### src/rtl/ac_serial_writer_pkg.sv
// Shared definitions for the serial accumulator write controller.
// Op codes, FSM states and the counter width helper.
package ac_serial_writer_pkg;

  localparam logic [1:0] OP_LOAD = 2'b00;
  localparam logic [1:0] OP_ADD  = 2'b01;
  localparam logic [1:0] OP_SUB  = 2'b10;
  localparam logic [1:0] OP_CLR  = 2'b11;

  typedef enum logic [1:0] {
    ST_IDLE,
    ST_CALC,
    ST_WRITE
  } state_t;

  function automatic int clog2(input int n);
    int r;
    r = 1;
    for (int i = 1; i < 32; i++)
      if ((1 << i) < n) r = i + 1;
    return r;
  endfunction

endpackage

### src/rtl/ac_serial_writer_serial_full_adder.sv
// One-bit full adder with a registered carry for LSB-first arithmetic.
// cin/cout of the active stage also expose signed overflow at the MSB.
module serial_full_adder (
  input  logic clk,
  input  logic rst,
  input  logic load,
  input  logic cinit,
  input  logic en,
  input  logic a,
  input  logic b,
  output logic s,
  output logic cin,
  output logic cout
);

  logic c;

  always_ff @(posedge clk) begin
    if (rst)       c <= 1'b0;
    else if (load) c <= cinit;
    else if (en)   c <= cout;
  end

  assign cin  = c;
  assign s    = a ^ b ^ c;
  assign cout = (a & b) | (c & (a ^ b));

endmodule

### src/rtl/ac_serial_writer.sv
// Write-side controller for the accumulator: LOAD/ADD/SUB/CLR with
// bit-serial ADD/SUB and a single-cycle write strobe.
module ac_serial_writer
  import ac_serial_writer_pkg::*;
#(
  parameter int N = 8
) (
  input  logic         clk,
  input  logic         rst,
  input  logic         cmd_valid,
  output logic         cmd_ready,
  input  logic [1:0]   cmd_op,
  input  logic [N-1:0] cmd_data,
  input  logic [N-1:0] ac_out,
  output logic         ac_en,
  output logic [N-1:0] ac_in,
  output logic         busy,
  output logic         done,
  output logic         ovf
);

  localparam int CW = clog2(N);

  state_t        state;
  logic [N-1:0]  a_sh;
  logic [N-1:0]  b_sh;
  logic [CW-1:0] cnt;
  logic          is_sub;
  logic          last;
  logic          s;
  logic          cin;
  logic          cout;
  logic          accept;

  assign accept = cmd_valid & (state == ST_IDLE);
  assign is_sub = (cmd_op == OP_SUB);
  assign last   = (cnt == CW'(N - 1));

  serial_full_adder u_sfa (
    .clk  (clk),
    .rst  (rst),
    .load (accept),
    .cinit(is_sub),
    .en   (state == ST_CALC),
    .a    (a_sh[0]),
    .b    (b_sh[0]),
    .s    (s),
    .cin  (cin),
    .cout (cout)
  );

  // Sum bits enter a_sh from the top as operand bits leave the bottom,
  // so after N steps a_sh holds the full result.
  always_ff @(posedge clk) begin
    if (rst) begin
      state <= ST_IDLE;
      a_sh  <= '0;
      b_sh  <= '0;
      cnt   <= '0;
      ac_in <= '0;
      ovf   <= 1'b0;
    end else begin
      unique case (state)
        ST_IDLE: begin
          if (cmd_valid) begin
            ovf  <= 1'b0;
            a_sh <= ac_out;
            b_sh <= is_sub ? ~cmd_data : cmd_data;
            cnt  <= '0;
            unique case (cmd_op)
              OP_LOAD: begin
                ac_in <= cmd_data;
                state <= ST_WRITE;
              end
              OP_CLR: begin
                ac_in <= '0;
                state <= ST_WRITE;
              end
              default: state <= ST_CALC;
            endcase
          end
        end
        ST_CALC: begin
          a_sh <= {s, a_sh[N-1:1]};
          b_sh <= b_sh >> 1;
          cnt  <= cnt + 1'b1;
          if (last) begin
            ac_in <= {s, a_sh[N-1:1]};
            ovf   <= cin ^ cout;
            state <= ST_WRITE;
          end
        end
        ST_WRITE: state <= ST_IDLE;
        default:  state <= ST_IDLE;
      endcase
    end
  end

  assign cmd_ready = (state == ST_IDLE);
  assign busy      = (state != ST_IDLE);
  assign ac_en     = (state == ST_WRITE);
  assign done      = (state == ST_WRITE);

endmodule

### config.mk
export PLATFORM = asap7
export DESIGN_NAME = ac_serial_writer
export DESIGN_NICKNAME = d
export VERILOG_FILES = /design/src/rtl/ac_serial_writer_pkg.sv /design/src/rtl/ac_serial_writer_serial_full_adder.sv /design/src/rtl/ac_serial_writer.sv
export SDC_FILE = /design/constraint.sdc
export NUM_CORES = 1
export LEC_CHECK = 0
export BUFFER_PORTS_ARGS = -buffer_cell BUFx2_ASAP7_75t_R
export CAP_MARGIN = 10
export CORE_ASPECT_RATIO = 0.9
export CORE_MARGIN = 3
export CORE_UTILIZATION = 51
export CORNER = TC
export DETAILED_ROUTE_END_ITERATION = 8
export PLACE_DENSITY_LB_ADDON = 0.08
export SYNTH_ARGS = -nofsm -noshare
export SYNTH_HDL_FRONTEND = slang
export SYNTH_SLANG_ARGS = --single-unit
### constraint.sdc
# times in ps, capacitances in fF
create_clock -name clk -period 659 [get_ports clk]
set_clock_uncertainty 15 [all_clocks]
set_input_delay 98.85 -clock clk [delete_from_list [all_inputs] [get_ports clk]]
set_output_delay 98.85 -clock clk [all_outputs]
set_load 1 [all_outputs]
==> results of run 1 <==
[power by group through the flow]
| stage | combinational (W) | clock [W] | sequential [W] |
|---|---|---|---|
| detailed placement | 0.0000475 | 0 | 0.000126 |
| global route | 0.0000502 | 0.0000781 | 0.000122 |
| CTS | 0.0000476 | 0.0000744 | 0.000122 |
| finish | 0.0000476 | 0.0000740 | 0.000122 |
| global placement | 0.0000473 | 0 | 0.000126 |
| floorplan | 0.0000412 | 0 | 0.000124 |
[logic make-up (layout without fill, tap and decap cells)]
kind of cell / after synthesis / after routing / share of synthesized area (%)
buf+inv: 86 / 113 / 9.11
simple gates: 162 / 162 / 30.7
flops: 60 / 60 / 35.0
fa+ha+maj: 1 / 1 / 0.409
compound gates: 95 / 95 / 21.6
xor+xnor: 10 / 10 / 3.21
[tightest hold or removal path, delay by kind of cell (launching register included)]
family | cells | cell delay (ps)
DFF | 1 | 55
AOI/OAI and AO/OA | 1 | 9
and+or+nand+nor | 1 | 19
[layout make-up]
type | instances | area [µm²]
repair buffers | 35 | 2.58
well taps | 66 | 1.92
fillers | 545 | 38.3
clock buffers | 16 | 1.47
inverters | 62 | 2.71
flip-flops and latches | 60 | 17.5
multi-input cells | 268 | 27.9
[how the worst max path moves through the flow]
stage / from / endpoint / slack (ps) / cells past startpoint
2_1_floorplan: cnt[0] / cnt[17] / 324 / 7
3_3_place_gp: state[0] / ac_in[7] / 251 / 5
3_5_place_dp: state[0] / ac_in[6] / 245 / 5
4_1_cts: state[0] / ac_in[4] / 242 / 5
5_1_grt: state[0] / ac_in[4] / 217 / 5
6_report: state[0] / ac_in[4] / 233 / 5
[routing by layer]
| metal | vias up | global-route usage [%] | wire [µm] |
|---|---|---|---|
| M7 | - | 0 | 0 |
| M5 | 0 | 1.38 | 39 |
| M3 | 195 | 8.72 | 460 |
| M1 | 1494 | - | - |
| M2 | 1998 | 12.3 | 462 |
| M6 | 0 | 0 | 0 |
| M4 | 40 | 2.49 | 103 |
[cell usage in the layout (no fill, tap or decap), types with 7 or more instances in the layout]
cell and instances:
AND2x2 7, AND3x1 20, AND4x1 17, AO21x1 28, AO221x1 7, AO32x1 7, AOI21x1 17, BUFx2 46
DFFHQNx1 60, INVx1 62, NAND2x1 18, NOR2x1 34, NOR3x1 7, OA211x2 7, OA21x2 15, OA222x2 7
OR2x2 8, OR3x1 35, OR5x1 8, XNOR2x2 7
[state kept, by name, indices dropped and copies added, names as in the netlist]
signal     cells
cnt           32
a_sh           8
ac_in          8
b_sh           8
state          2
ovf            1
u_sfa.cin      1
[stage by stage]
step           hold WS [ps]  instance area (µm²)  power, W
2_1_floorplan          48.8                 49.9  0.000165
3_3_place_gp           51.3                 52.6  0.000174
3_5_place_dp           51.8                 52.6  0.000174
4_1_cts                51.2                 54.1  0.000244
5_1_grt                51.4                 54.1  0.000250
6_report               51.4                 54.1  0.000243
==> impl_metrics.py, run 1 <==
metrics = {
    "placement": {
        "place_ws_ps": 245,
        "portBuffers": 33,
        "place_hpwl_um": 759,
        "dp.cells": 491,
        "gp_congestion": 0.534,
    },
    "worst_setup_path": {
        "rr_worst_depth": 5,
        "crit_chain": "INVx1 > OAI21x1 > AOI21x1 > NAND2x1 > AO21x1",
        "end_kind": "flip-flop",
        "r2r_end": "ac_in[4]",
        "rrSetupSlack_ps": 233,
        "cp_top_family": "compound AO/OA/AOI/OAI gates",
        "r2r-start": "state[0]",
        "arrival_ps": 462,
        "slowest_stage": "DFFHQNx1",
        "worstPathMaxFanout": 15,
        "crit_type": "reg2reg",
        "crit_path_max_incr_delay_ps": 102,
        "worstPathRequired_ps": 695,
        "crit_buf_inv": 1,
        "start_kind": "flip-flop",
    },
    "power": {
        "power.share.combinational_pct": 19.6,
        "swShare_pct": 29.3,
        "p_int_w": 0.000172,
        "seqPwrFrac_pct": 50.0,
        "leakage_nw": 46.0,
        "p_per_area_nw_per_um2": 4500,
        "p_clk_share_pct": 30.4,
        "switchingPower_w": 0.0000713,
        "vdd_drop_max_mv": 1.97,
    },
    "timing": {
        "fin_tns_setup_ps": 0,
        "fmax_ghz": 2.35,
        "drv_slew": 0,
        "tightestPinTransition_ps": 208,
        "final-hold-violation-count": 0,
        "fin_ws_ps": 233,
        "period_minus_slack_ps": 426,
        "rsz0062_at_grt": "false",
        "slew_headroom_pct": 34.9,
        "fin_crit_sh_pct": 64.7,
        "setup_violations": 0,
    },
    "drt": {
        "vias_per_cell": 7.35,
        "drt_iter0_markers": 64,
        "vias": 3727,
        "postRouteAntennaNets": 0,
        "wirelength_um": 1070,
        "drt-pass1-iter-count": 4,
        "wl_per_cell_um": 2.10,
        "post-route-drc-count": 0,
    },
    "min_path": {
        "whs_path_depth": 2,
        "hold_start": "ovf",
        "hold_path_class": "reg2reg",
        "hold_end": "ovf",
    },
    "logic_synthesis": {
        "ys.flop_type": "DFFHQNx1",
        "ys_types": 30,
        "yosysTopAreaCell": "DFFHQNx1",
        "yosysSeqAreaShare_pct": 35.0,
        "synth_top_cells_by_count": "INVx1, DFFHQNx1, OR3x1",
        "syn-instance-count": 414,
        "synth_area_um2": 49.9,
        "ys_warn_count": 1,
        "syn_nets": 436,
        "yosysMostFrequentCell": "INVx1",
        "post_synth.cell_area_avg_um2": 0.121,
        "synth_top_area_share_pct": 35.0,
        "ys_ff_latch": 60,
        "synthTopCellsByArea": "DFFHQNx1, OR3x1, NOR2x1",
        "async_flop_share_pct": 0,
    },
    "cts": {
        "clockBufferDepth": 2,
        "clock-sinks": 60,
        "holdBufCountCts": 0,
        "cts_inserted_buffers": 9,
        "cts_tree": "built",
        "cts.repair.resized": 0,
        "cts-root-buf": "BUFx2",
        "clock_latency_ps": 65,
        "htreeDepth": 3,
        "post-cts-setup-buffer-count": 0,
        "path_clk_slew_ps": 32,
    },
    "global_routing": {
        "grt_pass1_vias": 3333,
        "grt_max_degree": 44,
        "grt_overflow_total": 0,
        "grt_pass1_wl_um": 1660,
        "grt_use_total_pct": 5.09,
    },
    "floorplanning": {
        "die_w_um": 16.4,
        "core_area_um2": 92.4,
        "die_y_um": 15.4,
        "dieArea_um2": 253,
        "rows": 33,
        "initial_core_util_pct": 54.0,
        "num_io_pins": 34,
    },
    "final_layout": {
        "syn_to_final_growth_pct": 8.29,
        "nets": 458,
        "drive_gt1_share_pct": 24.3,
        "final_cells": 507,
        "diodes": 0,
        "post-route-util_pct": 58.5,
    },
    "job": {
        "max_cap_violations": 0,
    },
    "outcome": {
        "outcome": "finished clean",
    },
}
Note: power is estimated with default switching activity, not from simulation.
==> run 2: changes to the inputs <==
ABC_AREA = 1   (was default)
clock period = 355 ps   (was 659 ps; I/O delays follow)
==> run 2 against run 1 <==
  * Global-route usage is 0.52 points higher
  * Maximum frequency rose by 37%
  * Register-to-register slack got worse by 190 ps
  * Total power rose by 150%
  * Final area is 24% higher
  * Setup slack worse by 190 ps
  * Synthesized cell count grew 23%
  * Non-clock buffer count increased by 7
  * Sequential power grew 83%
  * Routed wire length is 21% higher
  * Clock-buffer cell count shrank 1
  * Final cell count rose by 22%
  * Critical path type unchanged
  * Critical endpoint is now ac_in[3]
==> impl_metrics.py, run 2 <==
metrics = {
    "timing": {
        "rsz0062_at_grt": "false",
        "slew_headroom_pct": 60.7,
        "fmax_ghz": 3.21,
        "fin_crit_sh_pct": 87.8,
        "setup_violations": 0,
        "period_minus_slack_ps": 312,
        "final-hold-violation-count": 0,
        "fin_tns_setup_ps": 0,
        "drv_slew": 0,
        "tightestPinTransition_ps": 126,
    },
    "floorplanning": {
        "core_area_um2": 114,
        "rows": 37,
        "initial_core_util_pct": 53.0,
        "die_w_um": 17.5,
        "die_y_um": 16.3,
        "num_io_pins": 34,
        "dieArea_um2": 286,
    },
    "worst_setup_path": {
        "start_kind": "flip-flop",
        "crit_type": "reg2reg",
        "rr_worst_depth": 7,
        "r2r-start": "state[0]",
        "worstPathRequired_ps": 388,
        "end_kind": "flip-flop",
        "r2r_end": "ac_in[3]",
        "arrival_ps": 345,
        "worstPathMaxFanout": 29,
        "rrSetupSlack_ps": 43,
    },
    "logic_synthesis": {
        "ys_ff_latch": 60,
        "synth_top_area_share_pct": 28.9,
        "ys_types": 34,
        "yosysSeqAreaShare_pct": 28.9,
        "syn_nets": 532,
        "synth_area_um2": 60.6,
        "async_flop_share_pct": 0,
        "synth_top_cells_by_count": "NOR2x1, NAND2x1, DFFHQNx1, INVx1, AND2x2",
        "synthTopCellsByArea": "DFFHQNx1, NOR2x1, NAND2x1",
        "ys_warn_count": 1,
        "yosysTopAreaCell": "DFFHQNx1",
        "post_synth.cell_area_avg_um2": 0.119,
        "syn-instance-count": 510,
        "yosysMostFrequentCell": "NOR2x1",
        "ys.flop_type": "DFFHQNx1",
    },
    "drt": {
        "drt_iter0_markers": 74,
        "wirelength_um": 1290,
        "drt-pass1-iter-count": 3,
        "wl_per_cell_um": 2.08,
        "vias": 4207,
        "postRouteAntennaNets": 0,
        "vias_per_cell": 6.80,
        "post-route-drc-count": 0,
    },
    "final_layout": {
        "regMostFlops": "cnt",
        "nFillCells": 625,
        "syn_to_final_growth_pct": 10.8,
        "nets": 562,
        "regArea_um2": 17.5,
        "largest_reg_flops": 32,
        "diodes": 0,
        "final_common_cell": "NOR2x1",
        "multi_input_area_um2": 38.3,
        "drive_gt1_share_pct": 24.8,
        "final_cell_mix": "NOR2x1, NAND2x1, INVx1, DFFHQNx1, BUFx2",
        "post-route-util_pct": 58.7,
    },
    "outcome": {
        "outcome": "finished clean",
    },
    "cts": {
        "cts_tree": "built",
        "clockBufferDepth": 2,
        "cts.repair.resized": 0,
        "clock-sinks": 60,
        "htreeDepth": 3,
        "clock_latency_ps": 63,
        "cts-root-buf": "BUFx4",
        "post-cts-setup-buffer-count": 0,
        "holdBufCountCts": 0,
        "path_clk_slew_ps": 23,
        "cts_inserted_buffers": 9,
    },
    "global_routing": {
        "grt_pass1_vias": 3939,
        "grt_use_total_pct": 5.61,
        "grt_overflow_total": 0,
        "grt_max_degree": 36,
        "grt_pass1_wl_um": 2040,
    },
    "power": {
        "p_per_area_nw_per_um2": 8960,
        "vdd_drop_max_mv": 3.14,
        "leakage_nw": 56.4,
    },
    "placement": {
        "gp_congestion": 0.545,
        "place_hpwl_um": 984,
        "portBuffers": 33,
    },
    "min_path": {
        "whs_path_depth": 3,
        "hold_path_class": "in2reg",
        "hold_end": "a_sh[7]",
        "hold_start": "ac_out[7]",
    },
    "job": {
        "max_cap_violations": 0,
    },
}
[run 2: cell types whose count changed in the layout (fill, tap and decap cells not counted), sizes merged, moves of 8 or more]
cell	delta
NOR2	+49
NAND2	+48
OR3	-32
AND2	+25
OAI21	+17
NAND3	+16
AND4	-12
AOI21	+8
OR5	-8
[run 2: cell families (layout without fill, tap and decap cells)]
logic type	after synthesis	after routing	share of synthesized area, %
AND/OR/NAND/NOR	237	237	38.5
AO/OA/AOI/OAI	116	116	21.9
buffers and inverters	87	122	7.96
flip-flops	60	60	28.9
XOR/XNOR	9	9	2.38
adder cells (fa/ha/maj)	1	1	0.337
[run 2: final cells by class]
type | instances | area share [%]
clock buffers | 15 | 4.32
clock inverters | 1 | 0.109
inverters | 64 | 4.36
multi-input cells | 363 | 57.0
flip-flops and latches | 60 | 26.1
well taps | 74 | 3.21
repair buffers | 42 | 4.93
[run 2: layer usage]
metal  wire length (µm)  track usage (%)
M5                   34             1.41
M7                    0                0
M2                  578             14.0
M3                  557             9.68
M4                  119             2.24
M6                    0                0
[run 2: stage by stage]
stage	area, µm²	instances	power, W	hold slack, ps	worst slack, ps
final	67.1	619	0.000602	17.0	43.4
after global placement	64.2	603	0.000360	48.4	58.8
after global routing	67.1	619	0.000618	12.3	34.4
after floorplan	60.6	510	0.000341	49.9	85.5
after CTS	67.1	619	0.000606	14.5	47.9
after detailed placement	64.2	603	0.000361	48.9	50.8
[run 2: worst max path at each step]
| stage | start | to | slack (ps) | cells after the start |
|---|---|---|---|---|
| 6_report | state[0] | ac_in[3] | 43 | 7 |
| 5_1_grt | state[0] | ac_in[2] | 34 | 7 |
| 4_1_cts | state[0] | ac_in[3] | 48 | 7 |
| 3_5_place_dp | state[0] | ac_in[3] | 51 | 7 |
| 3_3_place_gp | state[0] | ac_in[3] | 59 | 7 |
| 2_1_floorplan | cnt[0] | cnt[29] | 85 | 7 |
[run 2: report_power, final]
part           switching [W]  internal [W]  total (W)
clock network      0.0000814      0.000168   0.000250
registers         0.00000565      0.000217   0.000223
logic              0.0000813     0.0000477   0.000129
[run 2: critical path: stages (launching register included)]
cell and delay (ps):
DFFHQNx1 73, NOR2x1 29, BUFx6f 38, NOR2x2 34, NOR2x2 44, INVx5 28
OAI21x1 16, AOI21x1 14
